This design was run with a modified .lib file in place of the original IHP SG13G2 PDK's. Gate delays, capacitances and power were changed (see the excerpt below), so these are not the results of the original IHP SG13G2. The PDK's .lef, .gds and wire RC files are unchanged.

$ cat src/rtl/vram_pkg.sv
// Shared types and default widths for the VRAM arbiter and its helpers.
package vram_pkg;

  localparam int unsigned ADDR_W_DEF  = 16;
  localparam int unsigned DATA_W_DEF  = 8;
  localparam int unsigned STALL_W_DEF = 16;

  // CPU-side access lifecycle: waiting, issued read returning, completion.
  typedef enum logic [1:0] {
    IDLE  = 2'd0,
    PEND  = 2'd1,
    RDATA = 2'd2,
    ACK   = 2'd3
  } state_e;

endpackage

$ cat src/rtl/sat_counter.sv
// Saturating up-counter with a clear that wins over increment.
module sat_counter #(
  parameter int unsigned WIDTH = 16
) (
  input  logic             clk,
  input  logic             reset,
  input  logic             inc,
  input  logic             clr,
  output logic [WIDTH-1:0] value
);

  logic [WIDTH-1:0] value_q, value_d;

  // Next count: clear first, otherwise step unless already all-ones.
  always_comb begin
    // NOTE: assigning a default before any branch keeps this block purely
    // combinational; a path that left value_d unassigned would infer a latch.
    value_d = value_q;
    if (clr) begin
      value_d = '0;
    end else if (inc && (value_q != '1)) begin
      value_d = value_q + WIDTH'(1);
    end
  end

  // Count register with synchronous reset.
  always_ff @(posedge clk) begin
    // NOTE: non-blocking assignments here so every flop samples the values
    // from before the edge, regardless of block evaluation order.
    if (reset) value_q <= '0;
    else       value_q <= value_d;
  end

  assign value = value_q;

endmodule

$ cat src/rtl/vram_arbiter.sv
// Single-port VRAM arbiter: video fetches always win, CPU accesses are held
// in a one-deep pending register and issued into free RAM cycles.
module vram_arbiter
  import vram_pkg::*;
#(
  parameter int unsigned ADDR_W  = ADDR_W_DEF,
  parameter int unsigned DATA_W  = DATA_W_DEF,
  parameter int unsigned STALL_W = STALL_W_DEF
) (
  input  logic               clk_pixel,
  input  logic               reset,
  input  logic               vid_rd,
  input  logic [ADDR_W-1:0]  vid_addr,
  output logic [DATA_W-1:0]  vid_data,
  input  logic               cpu_start,
  input  logic               cpu_we,
  input  logic [ADDR_W-1:0]  cpu_addr,
  input  logic [DATA_W-1:0]  cpu_wdata,
  output logic               cpu_busy,
  output logic               cpu_ack,
  output logic [DATA_W-1:0]  cpu_rdata,
  input  logic               stall_clr,
  output logic [STALL_W-1:0] stall_cnt,
  output logic               ram_en,
  output logic               ram_we,
  output logic [ADDR_W-1:0]  ram_addr,
  output logic [DATA_W-1:0]  ram_wdata,
  input  logic [DATA_W-1:0]  ram_rdata
);

  state_e              state_q, state_d;
  logic                pend_we_q, pend_we_d;
  logic [ADDR_W-1:0]   pend_addr_q, pend_addr_d;
  logic [DATA_W-1:0]   pend_wdata_q, pend_wdata_d;
  logic                cpu_busy_q, cpu_busy_d;
  logic                cpu_ack_q, cpu_ack_d;
  logic [DATA_W-1:0]   cpu_rdata_q, cpu_rdata_d;
  logic                vid_q, vid_d;
  logic [DATA_W-1:0]   vid_data_q, vid_data_d;

  logic cpu_issue;
  logic stall_inc;

  // The CPU gets the port only when pending and video is not fetching; a reset
  // cycle never issues, so an abandoned access cannot touch the RAM.
  assign cpu_issue = (state_q == PEND) && !vid_rd && !reset;
  assign stall_inc = (state_q == PEND) && vid_rd;

  // Next-state, pending capture, read capture and video issue-tag tracking.
  always_comb begin
    state_d      = state_q;
    pend_we_d    = pend_we_q;
    pend_addr_d  = pend_addr_q;
    pend_wdata_d = pend_wdata_q;
    cpu_rdata_d  = cpu_rdata_q;
    vid_d        = vid_rd;
    vid_data_d   = vid_q ? ram_rdata : vid_data_q;

    unique case (state_q)
      IDLE: begin
        if (cpu_start) begin
          pend_we_d    = cpu_we;
          pend_addr_d  = cpu_addr;
          pend_wdata_d = cpu_wdata;
          state_d      = PEND;
        end
      end
      PEND: begin
        if (cpu_issue) state_d = pend_we_q ? ACK : RDATA;
      end
      RDATA: begin
        // Port is pipelined: this data belongs to last cycle's CPU read even
        // if video is issuing a new fetch right now.
        cpu_rdata_d = ram_rdata;
        state_d     = ACK;
      end
      ACK: begin
        state_d = IDLE;
      end
      default: state_d = IDLE;
    endcase

    cpu_busy_d = (state_d == PEND) || (state_d == RDATA);
    cpu_ack_d  = (state_d == ACK);
  end

  // Control state and visible outputs, cleared by reset.
  always_ff @(posedge clk_pixel) begin
    if (reset) begin
      state_q     <= IDLE;
      cpu_busy_q  <= 1'b0;
      cpu_ack_q   <= 1'b0;
      cpu_rdata_q <= '0;
      vid_q       <= 1'b0;
      vid_data_q  <= '0;
    end else begin
      state_q     <= state_d;
      cpu_busy_q  <= cpu_busy_d;
      cpu_ack_q   <= cpu_ack_d;
      cpu_rdata_q <= cpu_rdata_d;
      vid_q       <= vid_d;
      vid_data_q  <= vid_data_d;
    end
  end

  // Pending request payload; only meaningful while state is PEND.
  always_ff @(posedge clk_pixel) begin
    // NOTE: pure datapath registers are left without reset; they are always
    // written by cpu_start before the state machine can consume them.
    pend_we_q    <= pend_we_d;
    pend_addr_q  <= pend_addr_d;
    pend_wdata_q <= pend_wdata_d;
  end

  // Port mux: video first, then an issued CPU access, otherwise idle.
  always_comb begin
    ram_en    = 1'b0;
    ram_we    = 1'b0;
    ram_addr  = pend_addr_q;
    ram_wdata = pend_wdata_q;
    if (vid_rd) begin
      ram_en   = 1'b1;
      ram_addr = vid_addr;
    end else if (cpu_issue) begin
      ram_en = 1'b1;
      ram_we = pend_we_q;
    end
  end

  sat_counter #(
    .WIDTH (STALL_W)
  ) u_stall_cnt (
    .clk   (clk_pixel),
    .reset (reset),
    .inc   (stall_inc),
    .clr   (stall_clr),
    .value (stall_cnt)
  );

  assign vid_data  = vid_data_q;
  assign cpu_busy  = cpu_busy_q;
  assign cpu_ack   = cpu_ack_q;
  assign cpu_rdata = cpu_rdata_q;

endmodule

$ cat config.mk
export PLATFORM = ihp-sg13g2
export DESIGN_NAME = vram_arbiter
export DESIGN_NICKNAME = d
export VERILOG_FILES = /design/src/rtl/vram_pkg.sv /design/src/rtl/sat_counter.sv /design/src/rtl/vram_arbiter.sv
export SDC_FILE = /design/constraint.sdc
export NUM_CORES = 1
export LEC_CHECK = 0
export BUFFER_PORTS_ARGS = -buffer_cell sg13g2_buf_2
export CAP_MARGIN = 10
export CORE_MARGIN = 20
export CORE_UTILIZATION = 50
export DETAILED_ROUTE_END_ITERATION = 8
export GPL_TIMING_DRIVEN = 0
export LIB_FILES = /design/modified/sg13g2_stdcell_typ_1p20V_25C.lib
export PLACE_DENSITY = 0.8
export SYNTH_ARGS = -nofsm -noshare
export SYNTH_HDL_FRONTEND = slang
export SYNTH_HIERARCHICAL = 1
export SYNTH_SLANG_ARGS = --single-unit
$ cat constraint.sdc
create_clock -name clk_pixel -period 2.4 [get_ports clk_pixel]
set_input_delay 0.24 -clock clk_pixel [delete_from_list [all_inputs] [get_ports clk_pixel]]
set_output_delay 0.24 -clock clk_pixel [all_outputs]
set_load 0.01 [all_outputs]
$ cat ihp-sg13g2_excerpts/config.mk
# Excerpt of ihp-sg13g2/config.mk
# The design's config.mk overrides what is set with ?=.
export DONT_USE_CELLS += \
sg13g2_lgcp_1 \
sg13g2_sighold \
sg13g2_slgcp_1 \
sg13g2_dfrbp_2
export CORE_MARGIN ?= 17.5
export PLACE_DENSITY ?= 0.65
export MIN_ROUTING_LAYER    ?= Metal2
export MAX_ROUTING_LAYER    ?= Metal5
$ cat ihp-sg13g2_excerpts/tech.lef
# Excerpt of ihp-sg13g2/lef/sg13g2_tech.lef
LAYER Metal2
  TYPE ROUTING ;
  DIRECTION VERTICAL ;
  PITCH 0.48 ;
  WIDTH 0.20 ;
END Metal2
LAYER Metal3
  TYPE ROUTING ;
  DIRECTION HORIZONTAL ;
  PITCH 0.42 ;
  WIDTH 0.20 ;
END Metal3
LAYER Metal4
  TYPE ROUTING ;
  DIRECTION VERTICAL ;
  PITCH 0.48 ;
  WIDTH 0.20 ;
END Metal4
LAYER Metal5
  TYPE ROUTING ;
  DIRECTION HORIZONTAL ;
  PITCH 0.42 ;
  WIDTH 0.20 ;
END Metal5
# Excerpt of ihp-sg13g2/lef/sg13g2_stdcell.lef
SITE CoreSite
  CLASS CORE ;
  SIZE 0.48 BY 3.78 ;
END CoreSite
$ cat ihp-sg13g2_excerpts/setRC.tcl
# Excerpt of ihp-sg13g2/setRC.tcl
# Resistance in kohm and capacitance in pF, per um of wire. Final timing uses extracted values instead.
set_layer_rc -layer Metal2 -resistance 2.53519E-03 -capacitance 1.69121E-04
set_layer_rc -layer Metal3 -resistance 1.54329E-03 -capacitance 1.82832E-04
set_layer_rc -layer Metal4 -resistance 6.31424E-04 -capacitance 1.66454E-04
set_layer_rc -layer Metal5 -resistance 6.84051E-04 -capacitance 8.57431E-05
set_wire_rc -signal -resistance 2.07259E-03 -capacitance 1.73072E-04
set_wire_rc -clock -resistance 2.48603E-03 -capacitance 1.44812E-04
$ cat ihp-sg13g2_excerpts/modified/cells.lib
/* modified .lib: these are not the original PDK's values */
/* Excerpt of the modified library that the flow read. It holds, for a selection of cell families,
   the type with the most total area after synthesis of the first run. Some cells of the worst setup
   path after layout of the first run are included. Some of that path's arcs have their delay table,
   with only the index points near the path's slews and loads. Where several tables fit an arc's
   edges, the slowest sets its delay; tables that set no delay on this path are left out. Further
   tables are examples, with their first few index points only. Other cells, attributes and tables
   are omitted. */
/* /design/modified/sg13g2_stdcell_typ_1p20V_25C.lib (modified) */
library (sg13g2_stdcell_typ_1p20V_25C) {
  delay_model : table_lookup;
  capacitive_load_unit (1,pf);
  leakage_power_unit : "1pW";
  time_unit : "1ns";
  voltage_unit : "1V";
  nom_voltage : 1.2;
  power_lut_template (POWER_7x7ds1) {
    variable_1 : input_transition_time;
    variable_2 : total_output_net_capacitance;
  }
  lu_table_template (TIMING_DELAY_7x7ds1) {
    variable_1 : input_net_transition;
    variable_2 : total_output_net_capacitance;
  }
  power_lut_template (passive_POWER_7x1ds1) {
    variable_1 : input_transition_time;
  }
  cell (sg13g2_a21oi_1) {
    area : 9.072;
    cell_leakage_power : 42.3565;
    pin (Y) {
      direction : "output";
      function : "!((A1*A2)+B1)";
      timing () {
        related_pin : "A1";
        timing_sense : negative_unate;
        timing_type : combinational;
        cell_rise (TIMING_DELAY_7x7ds1) {
          index_1 ("0.0186, 0.0966, 0.174");
          index_2 ("0.001, 0.0234");
          values ( \
            "0.0670816, 0.255545", \
            "0.103886, 0.301962", \
            "0.124033, 0.340986" \
          );
        }
      }
      internal_power () {
        related_pin : "B1";
        rise_power (POWER_7x7ds1) {
          index_1 ("0.0186, 0.0966, 0.174");
          index_2 ("0.001, 0.0234, 0.039");
          values ( \
            "0.0035497, 0.00425793, 0.0041926", \
            "0.00345561, 0.00386402, 0.00394004", \
            "0.00369936, 0.00374285, 0.00383703" \
          );
        }
      }
    }
    pin (A1) {
      direction : "input";
      capacitance : 0.00382768;
    }
    pin (A2) {
      direction : "input";
      capacitance : 0.00387285;
    }
    pin (B1) {
      direction : "input";
      capacitance : 0.00365543;
    }
  }
  cell (sg13g2_and3_1) {
    area : 12.7008;
    cell_leakage_power : 89.4638;
    pin (X) {
      direction : "output";
      function : "(A*B*C)";
      timing () {
        related_pin : "C";
        timing_sense : positive_unate;
        timing_type : combinational;
        cell_rise (TIMING_DELAY_7x7ds1) {
          index_1 ("0.174, 0.3294");
          index_2 ("0.001, 0.0234");
          values ( \
            "0.209307, 0.31544", \
            "0.252738, 0.362964" \
          );
        }
      }
    }
    pin (A) {
      direction : "input";
      capacitance : 0.00296679;
    }
    pin (B) {
      direction : "input";
      capacitance : 0.00294186;
    }
    pin (C) {
      direction : "input";
      capacitance : 0.0029513;
    }
  }
  cell (sg13g2_buf_16) {
    area : 45.36;
    cell_leakage_power : 692.695;
    pin (X) {
      direction : "output";
      function : "A";
      timing () {
        related_pin : "A";
        timing_sense : positive_unate;
        timing_type : combinational;
        cell_rise (TIMING_DELAY_7x7ds1) {
          index_1 ("0.0186, 0.0966, 0.174");
          index_2 ("0.001, 0.3744, 0.624");
          values ( \
            "0.0878723, 0.204009, 0.273185", \
            "0.146968, 0.264978, 0.334008", \
            "0.185301, 0.306477, 0.3752" \
          );
        }
      }
    }
    pin (A) {
      direction : "input";
      capacitance : 0.0196074;
    }
  }
  cell (sg13g2_dfrbpq_1) {
    area : 48.9888;
    cell_leakage_power : 372.677;
    pin (Q) {
      direction : "output";
      function : "IQ";
      timing () {
        related_pin : "CLK";
        timing_sense : non_unate;
        timing_type : rising_edge;
        cell_fall (TIMING_DELAY_7x7ds1) {
          index_1 ("0.0186, 0.0966");
          index_2 ("0.001, 0.0234, 0.039");
          values ( \
            "0.251485, 0.340862, 0.397282", \
            "0.312787, 0.40237, 0.459013" \
          );
        }
      }
    }
    pin (CLK) {
      direction : "input";
      capacitance : 0.00307434;
      internal_power () {
        rise_power (passive_POWER_7x1ds1) {
          index_1 ("0.0186, 0.0966");
          values ( \
            "0.0111573, 0.0107671" \
          );
        }
      }
    }
    pin (D) {
      direction : "input";
      capacitance : 0.00157578;
    }
    pin (RESET_B) {
      direction : "input";
      capacitance : 0.00564619;
    }
    ff (IQ,IQN) {
      clear : "RESET_B'";
      clocked_on : "CLK";
      next_state : "D";
    }
  }
  cell (sg13g2_inv_1) {
    area : 5.4432;
    cell_leakage_power : 39.692;
    pin (Y) {
      direction : "output";
      function : "!(A)";
    }
    pin (A) {
      direction : "input";
      capacitance : 0.00332624;
    }
  }
  cell (sg13g2_inv_4) {
    area : 10.8864;
    pin (Y) {
      direction : "output";
      function : "!(A)";
      timing () {
        related_pin : "A";
        timing_sense : negative_unate;
        timing_type : combinational;
        cell_rise (TIMING_DELAY_7x7ds1) {
          index_1 ("0.0966, 0.174");
          index_2 ("0.001, 0.0936");
          values ( \
            "0.0534335, 0.218137", \
            "0.0653099, 0.275785" \
          );
        }
      }
    }
    pin (A) {
      direction : "input";
      capacitance : 0.0130165;
    }
  }
  cell (sg13g2_mux2_1) {
    area : 18.144;
    cell_leakage_power : 142.877;
    pin (X) {
      direction : "output";
      function : "(!S*A0)+(S*A1)";
      timing () {
        related_pin : "A0";
        timing_sense : positive_unate;
        timing_type : combinational;
        cell_rise (TIMING_DELAY_7x7ds1) {
          index_1 ("0.0186, 0.0966, 0.174");
          index_2 ("0.001, 0.0234, 0.039");
          values ( \
            "0.132196, 0.250364, 0.32464", \
            "0.191621, 0.310345, 0.384783", \
            "0.232058, 0.352277, 0.426955" \
          );
        }
      }
      internal_power () {
        related_pin : "S";
        rise_power (POWER_7x7ds1) {
          index_1 ("0.0186, 0.0966, 0.174");
          index_2 ("0.001, 0.0234, 0.039");
          values ( \
            "0.00943984, 0.00983566, 0.00986426", \
            "0.00934485, 0.0097206, 0.00978134", \
            "0.0093124, 0.00961452, 0.00967858" \
          );
        }
      }
    }
    pin (A0) {
      direction : "input";
      capacitance : 0.00333666;
    }
    pin (A1) {
      direction : "input";
      capacitance : 0.00346153;
    }
    pin (S) {
      direction : "input";
      capacitance : 0.00606037;
    }
  }
  cell (sg13g2_nand2_1) {
    area : 7.2576;
    cell_leakage_power : 40.6228;
    pin (Y) {
      direction : "output";
      function : "!(A*B)";
      timing () {
        related_pin : "B";
        timing_sense : negative_unate;
        timing_type : combinational;
        cell_fall (TIMING_DELAY_7x7ds1) {
          index_1 ("0.0186, 0.0966");
          index_2 ("0.001, 0.0234");
          values ( \
            "0.0445273, 0.162782", \
            "0.0758119, 0.209626" \
          );
        }
      }
    }
    pin (A) {
      direction : "input";
      capacitance : 0.00274163;
    }
    pin (B) {
      direction : "input";
      capacitance : 0.00282921;
    }
  }
  cell (sg13g2_nor2_1) {
    area : 7.2576;
    cell_leakage_power : 38.974;
    pin (Y) {
      direction : "output";
      function : "!(A+B)";
    }
    pin (A) {
      direction : "input";
      capacitance : 0.0026758;
    }
    pin (B) {
      direction : "input";
      capacitance : 0.00256877;
    }
  }
  cell (sg13g2_nor2_2) {
    area : 10.8864;
    pin (Y) {
      direction : "output";
      function : "!(A+B)";
      timing () {
        related_pin : "B";
        timing_sense : negative_unate;
        timing_type : combinational;
        cell_rise (TIMING_DELAY_7x7ds1) {
          index_1 ("0.0966, 0.174");
          index_2 ("0.001, 0.0234, 0.039");
          values ( \
            "0.0691238, 0.178544, 0.2411", \
            "0.0832756, 0.216561, 0.284649" \
          );
        }
      }
    }
    pin (A) {
      direction : "input";
      capacitance : 0.00510692;
    }
    pin (B) {
      direction : "input";
      capacitance : 0.0049318;
    }
  }
  cell (sg13g2_o21ai_1) {
    area : 9.072;
    cell_leakage_power : 50.656;
    pin (Y) {
      direction : "output";
      function : "!((A1+A2)*B1)";
      timing () {
        related_pin : "B1";
        timing_sense : negative_unate;
        timing_type : combinational;
        when : "(!A1 * A2)";
        cell_rise (TIMING_DELAY_7x7ds1) {
          index_1 ("0.0966, 0.174, 0.3294");
          index_2 ("0.001, 0.0234");
          values ( \
            "0.056491, 0.166399", \
            "0.0706389, 0.207298", \
            "0.0906905, 0.272981" \
          );
        }
      }
    }
    pin (A1) {
      direction : "input";
      capacitance : 0.00387728;
    }
    pin (A2) {
      direction : "input";
      capacitance : 0.00384169;
    }
    pin (B1) {
      direction : "input";
      capacitance : 0.00369107;
    }
  }
  cell (sg13g2_or3_1) {
    area : 12.7008;
    cell_leakage_power : 62.1807;
    pin (X) {
      direction : "output";
      function : "(A+B+C)";
    }
    pin (A) {
      direction : "input";
      capacitance : 0.00230886;
    }
    pin (B) {
      direction : "input";
      capacitance : 0.00224959;
    }
    pin (C) {
      direction : "input";
      capacitance : 0.00213874;
    }
  }
  cell (sg13g2_or4_2) {
    area : 16.3296;
    pin (X) {
      direction : "output";
      function : "(A+B+C+D)";
      timing () {
        related_pin : "D";
        timing_sense : positive_unate;
        timing_type : combinational;
        cell_fall (TIMING_DELAY_7x7ds1) {
          index_1 ("0.0966, 0.174, 0.3294");
          index_2 ("0.001, 0.0468");
          values ( \
            "0.348841, 0.521251", \
            "0.39275, 0.565695", \
            "0.46953, 0.644513" \
          );
        }
      }
    }
    pin (A) {
      direction : "input";
      capacitance : 0.00228545;
    }
    pin (B) {
      direction : "input";
      capacitance : 0.00222067;
    }
    pin (C) {
      direction : "input";
      capacitance : 0.00219251;
    }
    pin (D) {
      direction : "input";
      capacitance : 0.00211647;
    }
  }
  cell (sg13g2_tiehi) {
    area : 7.2576;
    cell_leakage_power : 20.9038;
    pin (L_HI) {
      direction : "output";
      function : "1";
    }
  }
}
Results with the modified .lib:
**Cells and area after synthesis of the first run, for the excerpt's cell types**

Instances and area:

| cell type | number | area (um^2) |
|---|---|---|
| dfrbpq_1 | 62 | 3,037.3 |
| mux2_1 | 42 | 762.0 |
| a21oi_1 | 28 | 254.0 |
| nand2_1 | 30 | 217.7 |
| nor2_1 | 18 | 130.6 |
| o21ai_1 | 14 | 127.0 |
| buf_16 | 2 | 90.7 |
| or3_1 | 3 | 38.1 |
| inv_1 | 6 | 32.7 |
| and3_1 | 2 | 25.4 |
| or4_2 | 1 | 16.3 |
| tiehi | 2 | 14.5 |
| inv_4 | 1 | 10.9 |
| types not in the excerpt (18) | 52 | 538.9 |
| total | 263 | 5,296.2 |

**Cell delays on the worst setup path of the routed design of the first run**

Extracted parasitics: loads include the wires, and delays are computed at the effective capacitance, not at the whole load.

- Path kind: reg2reg
- Clock arrival at the launching flip-flop: 0.5801 ns

Arc by arc:

| cell type | arc | edges | wire delay to the input (ns) | input slew (ns) | output load (pF) | cell delay (ns) | output arrival (ns) |
|---|---|---|---|---|---|---|---|
| dfrbpq_1 | CLK to Q | rise to fall | 0.0000 | 0.0579 | 0.0322 | 0.4034 | 0.9835 |
| inv_4 | A to Y | fall to rise | 0.0006 | 0.1696 | 0.0089 | 0.0823 | 1.0663 |
| nand2_1 | B to Y | rise to fall | 0.0001 | 0.0689 | 0.0140 | 0.1388 | 1.2052 |
| nor2_2 | B to Y | fall to rise | 0.0001 | 0.1523 | 0.0243 | 0.2094 | 1.4147 |
| and3_1 | C to X | rise to rise | 0.0005 | 0.1758 | 0.0234 | 0.3156 | 1.7309 |
| nand4_1 | C to Y | rise to fall | 0.0002 | 0.1488 | 0.0176 | 0.3255 | 2.0566 |
| or4_2 | D to X | fall to fall | 0.0003 | 0.2996 | 0.0044 | 0.4676 | 2.5245 |
| o21ai_1 | B1 to Y | fall to rise | 0.0000 | 0.0976 | 0.0025 | 0.0642 | 2.5888 |

- Arrival time: 2.5889 ns
- Required time: 2.7778 ns
- Path slack: 0.1890 ns

Results with the modified .lib:
==> reports/qor_table.md, run 1 <==
| Result | Value | Unit |
| --- | --- | --- |
| RSZ-0062 raised after global routing | no | - |
| Worst-Skew Late Latency | 580 | ps |
| Setup-violating endpoint count in the final report | 0 | - |
| Final standard cell utilization of the core | 77.2 | % |
| Commonest register cell after synthesis | dfrbpq_1 | - |
| Root buffer cell | buf_4 | - |
| Die H | 143 | um |
| Flip-flop and latch count after synthesis | 62 | - |
| Inserted Clock Buffers | 17 | - |
| Fraction of the yosys area taken by sequential cells | 57.3 | % |
| Share of Yosys cell area claimed by the top area cell type | 57.3 | % |
| Core footprint | 10100 | um2 |
| Average via count per standard cell | 5.21 | - |
| Post-Syn Area | 5300 | um2 |
| Syn Inst Count | 263 | - |
| Count of buffers added by post-CTS timing repair for setup | 0 | - |
| Run status | finished, violations left | - |
| Antenna violation net count after detailed routing | 0 | - |
| Largest net degree at the start of global routing | 17 | - |
| Slew headroom | 78.3 | % |
| Top cells by area in the synthesized netlist | dfrbpq_1, mux2_1, a21oi_1 | - |
| Total clock sinks | 62 | - |
| Unique masters post-synth | 31 | - |
| Final wirelength | 12600 | um |
| Critical path class | flip-flop to flip-flop | - |
| Total number of placement rows | 26 | - |
| Period utilization | 92.1 | % |
| Max-fanout violation count | 1 | - |
| First-pass GRT wire length | 18800 | um |
| Critical path data required time | 2780 | ps |
| Clock transition at path regs | 60 | ps |
| Max_cap viols | 0 | - |
| Total leakage power | 96.3 | nW |
| Fraction of layout instances using a drive strength above 1 | 28.1 | % |
| Total inserted antenna cells | 0 | - |
| TritonCTS clock tree | built | - |
| Setup TNS | 0 | ps |
| Max IR drop VDD | 5690 | uV |
| Largest fanout of any net on the critical path | 6 | - |
| Residual DRC | 0 | - |
| Number of levels in the clock H-tree | 4 | - |
| Last weighted congestion value of the routability-driven placer | 0.540 | - |
| Sequential power share | 56.3 | % |
| Iter 0 DRT Violations | 110 | - |
| Area of the die | 20400 | um2 |
| Arr. time, crit path | 2590 | ps |
| Critical path startpoint category | flip-flop | - |
| Grt total ovfl | 0 | - |
| Synth area leader | dfrbpq_1 | - |
| Number of global-route vias before repair | 2682 | - |
| HPWL after detailed placement | 8910 | um |
| Max-slew violation count | 0 | - |
| Die span in x | 143 | um |
| Commonest cells in the netlist | dfrbpq_1, mux2_1, nand2_1 | - |
| Cell internal pwr | 2.30 | mW |
| Mean post-synth cell area | 20.1 | um2 |
| Power spent charging and discharging nets | 0.488 | mW |
| Post-Route Skew | 5.27 | ps |
| Maximum achievable frequency | 0.452 | GHz |
| Tightest Pin Transition | 544 | ps |
| Kind of path behind the tightest hold check | input port to flip-flop | - |
| Synth-to-layout area growth | 47.1 | % |
| Number of antenna violations at the first check in global routing | 0 | - |
| Shortest clock period the worst path allows after layout | 2210 | ps |
| Combinational group share of total power | 12.7 | % |
| Num tapcells | 0 | - |
| Warnings, synthesis | 4 | - |
| Pre-antenna DRT Iters | 4 | - |
| # nets final | 552 | - |
| Switching part of the total power | 17.5 | % |
| PD cells | 358 | nW/um2 |
| Vias | 2593 | - |
| Global-route total usage across every layer | 8.59 | % |
| Number of input and output port buffers inserted | 112 | - |
| Most repeated cell in the gate-level netlist after synthesis | dfrbpq_1 | - |
| Nature of the critical path endpoint | flip-flop | - |
| Clk network pwr share | 31.0 | % |
| Violations in the final reports | fanout limit | - |
| Starting utilization of the core area | 52.5 | % |
| Buffers from clock root to sink, at most | 2 | - |
| Number of top-level pins | 114 | - |
| Post-detailed-route wirelength per cell | 25.3 | um |
| Smallest setup slack after layout | 189 | ps |
| Total count of hold-check failures in the final report | 0 | - |
| Pre-CTS WS | 135 | ps |
critical path, cell delays in order, from the launching register on:
cell and delay (ps):
dfrbpq_1 400, inv_4 80, nand2_1 140, nor2_2 210
and3_1 320, nand4_1 330, or4_2 470, o21ai_1 60
path summary, 6_finish.rpt:
kind,from,endpoint,slack (ps),depth (start not counted)
max,state_q[1],u_stall_cnt/value[9],190,7
min reg2reg,cpu_rdata[1],cpu_rdata[1],520,2
max reg2reg,state_q[1],u_stall_cnt/value[9],190,7
min,vid_rd,state_q[0],50,3
timing repair:
item,4_1_cts,5_1_grt
gates resized for setup,0,1
hold buffers,35,0
endpoints found under the hold margin,42,0
endpoints found under the setup margin,0,3
placed cells by master, fill, tap and decap left out, types with 14 or more instances in the layout:
master         instances
a21oi_1               28
mux2_1                42
buf_1                 14
dlygate4sd3_1         35
buf_2                114
nor2_1                17
o21ai_1               14
nand2_1               30
buf_8                 17
tiehi                 62
dfrbpq_1              62
power groups by stage:
| stage | sequential [mW] | combinational (mW) | clock, mW |
|---|---|---|---|
| 3_3_place_gp | 1.59 | 0.295 | 0 |
| 3_5_place_dp | 1.59 | 0.306 | 0 |
| 5_1_grt | 1.58 | 0.380 | 0.931 |
| 2_1_floorplan | 1.58 | 0.175 | 0 |
| 6_report | 1.57 | 0.354 | 0.865 |
| 4_1_cts | 1.57 | 0.345 | 0.884 |
sequential cells by signal, summed over array words and instances, names as in the netlist:
| signal | cells |
|---|---|
| state_q | 2 |
| cpu_ack | 1 |
| vid_data | 8 |
| cpu_rdata | 8 |
| pend_addr_q | 16 |
| pend_we_q | 1 |
| cpu_busy | 1 |
| vid_q | 1 |
| ram_wdata | 8 |
| u_stall_cnt/value | 16 |
metal layers:
| metal | up-vias | part of all wire (%) | track usage (%) | wire length (um) |
|---|---|---|---|---|
| Metal1 | 1378 | - | - | - |
| Metal2 | 1159 | 59 | 23.4 | 7360 |
| Metal3 | 56 | 38 | 11.8 | 4790 |
| Metal4 | 0 | 3.3 | 0.695 | 420 |
| Metal5 | - | 0 | 0 | 0 |
cells by family (layout without fill, tap and decap cells):
logic type,Yosys count,after routing,share of synthesized area (%)
flip-flops,62,62,57.3
AO/OA/AOI/OAI,44,44,7.74
buffers and inverters,19,194,4.42
AND/OR/NAND/NOR,94,94,15.8
multiplexers,42,42,14.4
other,2,62,0.274
layout make-up:
class,count,area [um2]
Timing Repair Buffer,156,1650
Buffer,11,183
Inverter,8,50.8
Clock buffer,17,392
Clock inverter,2,10.9
Fill cell,425,2300
Sequential cell,62,3040
Tie cell,62,450
Multi-Input combinational cell,180,2010
per-stage QoR:
stage	power, mW	instance area (um2)	hold slack [ps]	std cells
2_1_floorplan	1.76	5730	337	323
3_3_place_gp	1.88	6750	474	435
3_5_place_dp	1.90	6810	482	444
4_1_cts	2.80	7790	24.2	498
5_1_grt	2.89	7790	38.6	498
6_report	2.79	7790	51.5	498
Note: power is estimated with default switching activity, not from simulation.
==> inputs of run 2 (changes only) <==
--- a/config.mk
+++ b/config.mk
@@ -5,6 +5,7 @@
 export SDC_FILE = /design/constraint.sdc
 export NUM_CORES = 1
 export LEC_CHECK = 0
+export ABC_AREA = 1
 export BUFFER_PORTS_ARGS = -buffer_cell sg13g2_buf_2
 export CAP_MARGIN = 10
 export CORE_MARGIN = 20
@@ -12,7 +13,7 @@
 export DETAILED_ROUTE_END_ITERATION = 8
 export GPL_TIMING_DRIVEN = 0
 export LIB_FILES = /design/modified/sg13g2_stdcell_typ_1p20V_25C.lib
-export PLACE_DENSITY = 0.8
+export PLACE_DENSITY = 0.79
 export SYNTH_ARGS = -nofsm -noshare
 export SYNTH_HDL_FRONTEND = slang
 export SYNTH_HIERARCHICAL = 1
Results with the modified .lib:
==> reports/qor_table.md, run 2 <==
| Result | Value | Unit | Delta |
| --- | --- | --- | --- |
| Synth-to-layout area growth | 50.6 | % |  |
| Setup-violating endpoint count in the final report | 13 | - | +13 |
| Antenna violation net count after detailed routing | 0 | - | unchanged |
| Multi-input combinational cell area | 2030 | um2 | +0.90% |
| Commonest register cell after synthesis | dfrbpq_1 | - |  |
| Period utilization | 104 | % | +12 points |
| Total count of hold-check failures in the final report | 0 | - | unchanged |
| Grt total ovfl | 0 | - | unchanged |
| Fraction of layout instances using a drive strength above 1 | 35.1 | % | +7.0 points |
| Run status | finished, violations left | - |  |
| Smallest setup slack after layout | -103 | ps | -292 ps |
| Warnings, synthesis | 4 | - | unchanged |
| Most frequent standard cell in the layout excluding fill and tap cells | buf_2 | - |  |
| Root buffer cell | buf_4 | - |  |
| Flip-flop and latch count after synthesis | 62 | - | unchanged |
| Max IR drop VDD | 5910 | uV | +3.8% |
| Unique masters post-synth | 26 | - | -16% |
| Mean post-synth cell area | 18.9 | um2 | -6.2% |
| Global-route total usage across every layer | 8.27 | % | -0.32 points |
| Die span in x | 145 | um | +1.3% |
| Iter 0 DRT Violations | 147 | - | +34% |
| Largest fanout of any net on the critical path | 7 | - | +1 |
| Number of input and output port buffers inserted | 112 | - | unchanged |
| Clock transition at path regs | 60 | ps | about the same |
| Residual DRC | 0 | - | unchanged |
| Syn Inst Count | 291 | - | +11% |
| Average via count per standard cell | 5.02 | - | -3.6% |
| Critical path startpoint category | flip-flop | - |  |
| Buffers from clock root to sink, at most | 2 | - | unchanged |
| Max-slew violation count | 0 | - | unchanged |
| Number of global-route vias before repair | 2846 | - | +6.1% |
| Post-Route Skew | 6.98 | ps | +1.71 ps |
| TritonCTS clock tree | built | - |  |
| Commonest cells in the netlist | dfrbpq_1, mux2_1, inv_1 | - |  |
| # nets final | 601 | - | +8.9% |
| RSZ-0062 raised after global routing | yes | - |  |
| Number of top-level pins | 114 | - | unchanged |
| HPWL after detailed placement | 9310 | um | +4.5% |
| Max-fanout violation count | 1 | - | unchanged |
| Arr. time, crit path | 2910 | ps | +320 ps |
| First-pass GRT wire length | 19200 | um | +2.3% |
| Final wirelength | 13000 | um | +3.3% |
| Worst-Skew Late Latency | 590 | ps | about the same |
| Num tapcells | 0 | - | unchanged |
| Number of antenna violations at the first check in global routing | 0 | - | unchanged |
| Number of filler instances in the final layout | 451 | - | +6.1% |
| Critical path class | flip-flop to flip-flop | - |  |
| Core footprint | 10700 | um2 | +5.8% |
| Critical path data required time | 2800 | ps | +20 ps |
| Largest net degree at the start of global routing | 17 | - | unchanged |
| Slew headroom | 83.5 | % | +5.2 points |
| Fraction of the yosys area taken by sequential cells | 55.3 | % | -2.1 points |
| Post-Syn Area | 5500 | um2 | +3.8% |
| Share of Yosys cell area claimed by the top area cell type | 55.3 | % | -2.1 points |
| Tightest Pin Transition | 413 | ps | -131 ps |
| Inserted Clock Buffers | 17 | - | unchanged |
| Total clock sinks | 62 | - | unchanged |
| PD cells | 335 | nW/um2 | -6.3% |
| Total leakage power | 102 | nW | +5.8% |
| Maximum achievable frequency | 0.400 | GHz | -12% |
| Final total power | 2.78 | mW | -0.40% |
| Nature of the critical path endpoint | flip-flop | - |  |
| Pre-CTS WS | -264 | ps | -399 ps |
| Top cells by area in the synthesized netlist | dfrbpq_1, mux2_1, a21oi_1 | - |  |
| Number of levels in the clock H-tree | 4 | - | unchanged |
| Area of the die | 21000 | um2 | +2.7% |
| Vias | 2745 | - | +5.9% |
| Pre-antenna DRT Iters | 4 | - | unchanged |
| Total inserted antenna cells | 0 | - | unchanged |
| Kind of path behind the tightest hold check | input port to flip-flop | - |  |
| Synth area leader | dfrbpq_1 | - |  |
| Violations in the final reports | fanout limit, setup timing | - |  |
| Flip-flop and latch area | 3040 | um2 | +0.24% |
| Most repeated cell in the gate-level netlist after synthesis | dfrbpq_1 | - |  |
| Total number of placement rows | 27 | - | +3.8% |
| Last weighted congestion value of the routability-driven placer | 0.594 | - | +10% |
| Top library cells by usage in the layout, fill and taps aside | buf_2, tiehi, dfrbpq_1, dlygate4sd3_1, mux2_1 | - |  |
| Max_cap viols | 0 | - | unchanged |
| Die H | 145 | um | +1.3% |
| Post-detailed-route wirelength per cell | 23.7 | um | -6.0% |
| Hold WS | 39.7 | ps | -11.7 ps |
| Starting utilization of the core area | 51.5 | % | -1.0 points |
| Setup TNS | -777 | ps | -777 ps |
| Shortest clock period the worst path allows after layout | 2500 | ps | +292 ps |
-- run 2: cell types whose count changed in the layout (fill, tap and decap cells not counted), moves of 5 or more --
| cell | change |
|---|---|
| nand2b_1 | -9 |
| mux2_2 | +6 |
| nand2_2 | +12 |
| mux2_1 | -8 |
| a21oi_1 | -5 |
| nand3_1 | +7 |
| buf_1 | +12 |
| inv_1 | +21 |
| buf_8 | +5 |
| nor2_2 | +9 |
| nand2_1 | -12 |
-- run 2: critical path, cell delays in order (launching register included) --
cell and delay, ps:
dfrbpq_2 340, nand2_2 80, nor3_2 160, nand4_1 230, nor2b_2 130, nand4_1 270
nor2b_2 160, nand4_1 190, buf_4 210, buf_8 150, nand2_2 120, inv_4 100
nor2_2 120, nor2_2 70
-- run 2: stage by stage --
step	instances	area, um2	util (%)
3_3_place_gp	463	6950	65.1
6_report	547	8280	77.5
3_5_place_dp	474	7030	65.8
4_1_cts	541	8110	75.9
5_1_grt	547	8280	77.5
2_1_floorplan	351	5930	-
-- run 2: final timing paths --
path | from | endpoint | slack (ps) | depth (start not counted)
hold reg to reg | cpu_rdata[1] | cpu_rdata[1] | 540 | 2
setup / recovery | u_stall_cnt/value[0] | u_stall_cnt/value[0] | -100 | 13
hold / removal | cpu_addr[1] | pend_addr_q[1] | 40 | 2
setup reg to reg | u_stall_cnt/value[0] | u_stall_cnt/value[0] | -100 | 13
-- run 2: kinds of logic (layout without fill, tap and decap cells) --
family / Yosys count / in the layout / synth area share [%]
flip-flops: 62 / 62 / 55.3
AO/OA/AOI/OAI: 43 / 43 / 7.10
XOR/XNOR: 2 / 2 / 0.528
other: 2 / 62 / 0.264
AND/OR/NAND/NOR: 95 / 95 / 15.0
multiplexers: 40 / 40 / 13.4
buffers and inverters: 47 / 243 / 8.48
-- run 2: power breakdown --
part           internal [mW]  switching (mW)
sequential              1.51          0.0359
combinational          0.211           0.146
clock                  0.564           0.305
-- run 2: final cells by class --
cell class	count	area share, %
plain buffers	14	3.31
clock buffers	17	4.73
clock inverters	2	0.131
inverters	33	2.39
multi-input cells	180	24.5
flip-flops and latches	62	36.8
tie cells	62	5.44
repair buffers	177	22.7
-- run 2: timing repair --
item	in CTS	in global routing
endpoints found under the hold margin	43	2
hold buffers	34	1
setup endpoints to repair	9	16
resized for setup	7	20
pin swaps	3	7
setup buffers	15	7
-- run 2: layer usage --
layer | up-vias | track usage [%] | routed length, um
Metal1 | 1460 | - | -
Metal2 | 1205 | 22.5 | 7420
Metal3 | 80 | 11.9 | 5160
Metal4 | 0 | 0 | 412
Metal5 | - | 0 | 0
==> inputs of run 3 (changes only) <==
--- a/config.mk
+++ b/config.mk
@@ -13,8 +13,7 @@
 export DETAILED_ROUTE_END_ITERATION = 8
 export GPL_TIMING_DRIVEN = 0
 export LIB_FILES = /design/modified/sg13g2_stdcell_typ_1p20V_25C.lib
-export PLACE_DENSITY = 0.79
+export PLACE_DENSITY = 0.8
 export SYNTH_ARGS = -nofsm -noshare
 export SYNTH_HDL_FRONTEND = slang
-export SYNTH_HIERARCHICAL = 1
 export SYNTH_SLANG_ARGS = --single-unit
Results with the modified .lib:
==> reports/qor_table.md, run 3 <==
| Result | Value | Unit | Delta |
| --- | --- | --- | --- |
| Run status | finished, violations left | - |  |
| Violations in the final reports | fanout limit, setup timing | - |  |
| Critical path class | flip-flop to flip-flop | - |  |
| Top cells by area in the synthesized netlist | dfrbpq_1, mux2_1, nor2_1 | - |  |
| Max-slew violation count | 0 | - | unchanged |
| Flip-flop and latch area | 3040 | um2 | unchanged |
| Antenna violation net count after detailed routing | 0 | - | unchanged |
| Maximum achievable frequency | 0.394 | GHz | -1.4% |
| Root buffer cell | buf_4 | - |  |
| Commonest cells in the netlist | dfrbpq_1, mux2_1, nor2_1 | - |  |
| First-pass GRT wire length | 19900 | um | +3.2% |
| Buffers plus inverters on the worst setup path | 4 | - | +1 |
| Period utilization | 106 | % | +1.5 points |
| Die H | 143 | um | -1.2% |
| Cell type group with the largest total delay on the critical path | simple AND/OR/NAND/NOR gates | - |  |
| Last weighted congestion value of the routability-driven placer | 0.547 | - | -7.9% |
| Combinational family with the most area after synthesis | simple AND/OR/NAND/NOR gates | - |  |
| Shortest clock period the worst path allows after layout | 2540 | ps | +36.2 ps |
| Sink of the worst hold path | u_stall_cnt.value[0] | - |  |
| Metal4 WL | 333 | um | -19% |
| Average via count per standard cell | 4.84 | - | -3.5% |
| Arr. time, crit path | 2930 | ps | +20 ps |
| TritonCTS clock tree | built | - |  |
| Die span in x | 143 | um | -1.2% |
| Crit-path max cell delay | 360 | ps | +20 ps |
| Post-Syn Area | 5320 | um2 | -3.2% |
| Commonest register cell after synthesis | dfrbpq_1 | - |  |
| Nature of the critical path endpoint | flip-flop | - |  |
| Startpoint of the tightest hold check path | stall_clr | - |  |
| Number of top-level pins | 114 | - | unchanged |
| Largest net degree at the start of global routing | 17 | - | unchanged |
| Slew headroom | 82.0 | % | -1.5 points |
| Residual DRC | 0 | - | unchanged |
| Post-Route Skew | 4.40 | ps | -2.58 ps |
| Smallest setup slack after layout | -139 | ps | -36.2 ps |
| Critical register-to-register path endpoint | u_stall_cnt.value[6] | - |  |
| Cell depth of the worst hold path | 4 | - | +2 |
| Iter 0 DRT Violations | 166 | - | +13% |
| Max_cap viols | 0 | - | unchanged |
| Pre-antenna DRT Iters | 4 | - | unchanged |
| Critical path data required time | 2800 | ps | about the same |
| Final wirelength | 13300 | um | +2.2% |
| Setup-violating endpoint count in the final report | 11 | - | -2 |
| Syn Inst Count | 289 | - | -0.69% |
| Area post-placement | 6870 | um2 | -2.2% |
| Critical path startpoint category | flip-flop | - |  |
| List of cells traversed by the critical path | inv_4 -> nor3_2 -> nand4_1 -> nor3_2 -> nand4_1 -> nor3_2 -> nand2_2 -> nand2_2 -> nand2_2 -> buf_8 -> buf_16 -> buf_16 -> nor2_1 -> nor2_2 | - |  |
| Post-synthesis compound-gate area fraction | 6.82 | % | -0.28 points |
| Hold WS | 57.4 | ps | +17.6 ps |
| Number of input and output port buffers inserted | 112 | - | unchanged |
| Worst-Skew Late Latency | 590 | ps | about the same |
| Kind of path behind the tightest hold check | input port to flip-flop | - |  |
| Total inserted antenna cells | 0 | - | unchanged |
| Max-fanout violation count | 1 | - | unchanged |
| Metal3 routed wirelength | 4880 | um | -5.4% |
| Wire length the detailed router placed on Metal2 | 8060 | um | +8.6% |
| Max IR drop VDD | 3780 | uV | -36% |
| # nets final | 611 | - | +1.7% |
| Non-filler instance count after layout | 570 | - | +4.2% |
| Inserted Clock Buffers | 17 | - | unchanged |
| Number of global-route vias before repair | 2880 | - | +1.2% |
| RSZ-0062 raised after global routing | yes | - |  |
| Pre-CTS WS | -893 | ps | -629 ps |
| Most repeated cell in the gate-level netlist after synthesis | dfrbpq_1 | - |  |
| Clock transition at path regs | 60 | ps | about the same |
| Slowest stage cell, crit path | dfrbpq_2 | - |  |
| Largest fanout of any net on the critical path | 8 | - | +1 |
| Total leakage power | 91.5 | nW | -10% |
| Tightest Pin Transition | 451 | ps | +38.8 ps |
| Number of filler instances in the final layout | 364 | - | -19% |
| Total count of hold-check failures in the final report | 0 | - | unchanged |
| Vias | 2760 | - | +0.55% |
| Core footprint | 10100 | um2 | -5.5% |
| Mean post-synth cell area | 18.4 | um2 | -2.5% |
| Grt total ovfl | 0 | - | unchanged |
| Warnings, synthesis | 1 | - | -3 |
| Buffers from clock root to sink, at most | 2 | - | unchanged |
| Top library cells by usage in the layout, fill and taps aside | buf_2, tiehi, dfrbpq_1, buf_1, mux2_1 | - |  |
| Num tapcells | 0 | - | unchanged |
| Post-layout instance area | 8290 | um2 | +0.13% |
| Number of antenna violations at the first check in global routing | 0 | - | unchanged |
| Post-synthesis mux area share | 13.6 | % | +0.23 points |
| Xor and xnor fraction of the mapped netlist area | 1.91 | % | +1.4 points |
| Fraction of layout instances using a drive strength above 1 | 29.3 | % | -5.8 points |
| Final total power | 2.94 | mW | +5.7% |
| Number of levels in the clock H-tree | 4 | - | unchanged |
| Total clock sinks | 62 | - | unchanged |
| Flip-flop and latch count after synthesis | 62 | - | unchanged |
| Multi-input combinational cell area | 2050 | um2 | +0.98% |
| Final standard cell utilization of the core | 82.1 | % | +4.6 points |
| Total placed cells including tap cells | 474 | - | unchanged |
| Global-route total usage across every layer | 9.07 | % | +0.81 points |
| Total number of placement rows | 26 | - | -3.7% |
| Most frequent standard cell in the layout excluding fill and tap cells | buf_2 | - |  |
| Worst reg-to-reg path cell count | 14 | - | +1 |
| Unique masters post-synth | 22 | - | -15% |
| Post-detailed-route wirelength per cell | 23.3 | um | -1.9% |
| Synth area leader | dfrbpq_1 | - |  |
| Starting utilization of the core area | 52.7 | % | +1.3 points |
| Simple logic cell fraction of the synthesized area | 15.5 | % | +0.56 points |
| HPWL after detailed placement | 9160 | um | -1.6% |
| PD cells | 354 | nW/um2 | +5.6% |
| Synth-to-layout area growth | 55.8 | % |  |
| Share of Yosys cell area claimed by the top area cell type | 57.1 | % | +1.8 points |
| Area of the die | 20500 | um2 | -2.3% |
| Setup slack of the worst register-to-register path | -140 | ps | -40 ps |
| Source of the worst register-to-register timing path | u_stall_cnt.value[2] | - |  |
| Fraction of the yosys area taken by sequential cells | 57.1 | % | +1.8 points |
| Setup TNS | -853 | ps | -76.1 ps |
==> run 3: layout make-up <==
cell class / instances / share of cell area (%)
timing repair buffer: 188 / 23.6
sequential: 62 / 36.7
clock inverter: 2 / 0.131
inverter: 28 / 1.93
buffer: 12 / 1.60
tie: 62 / 5.43
clock buffer: 30 / 5.87
multi-input combinational: 186 / 24.8
==> run 3: worst max-delay path by stage <==
stage	from	endpoint	slack, ps	depth (start not counted)
final	u_stall_cnt.value[2]	u_stall_cnt.value[6]	-140	14
after global placement	u_stall_cnt.value[0]	u_stall_cnt.value[9]	-370	13
after CTS	u_stall_cnt.value[0]	u_stall_cnt.value[9]	-200	15
after global routing	u_stall_cnt.value[2]	u_stall_cnt.value[9]	-290	15
after floorplan	u_stall_cnt.value[3]	u_stall_cnt.value[9]	-10	13
after detailed placement	u_stall_cnt.value[1]	u_stall_cnt.value[9]	-890	15
==> run 3: worst reg2reg max path, stage delays in order (launching register included) <==
cell and delay [ps]:
dfrbpq_2 360, inv_4 80, nor3_2 150, nand4_1 240
nor3_2 170, nand4_1 260, nor3_2 200, nand2_2 110
nand2_2 70, nand2_2 100, buf_8 160, buf_16 130
buf_16 120, nor2_1 120, nor2_2 90
==> run 3: repair_timing <==
action,CTS,global route
hold buffers,34,0
setup buffers,36,7
pin swaps,9,7
hold endpoints to repair,45,0
endpoints found under the setup margin,16,37
gates resized for setup,15,11
==> run 3: layer usage <==
metal	GRT usage [%]	share of wire [%]
Metal3	11.9	37
Metal5	0	0.068
Metal2	25.8	61
Metal4	0.392	2.5
==> run 3: logic make-up (layout without fill, tap and decap cells) <==
logic type | after synthesis | in the layout
AOI/OAI and AO/OA | 40 | 40
other | 1 | 62
xor gates and xnor gates | 7 | 7
buffers and inverters | 40 | 260
muxes | 40 | 40
DFF | 62 | 62
and+or+nand+nor | 99 | 99
==> run 3: power breakdown <==
group	internal, mW	switching, mW
sequential	1.53	0.0427
clock	0.628	0.335
combinational	0.231	0.172
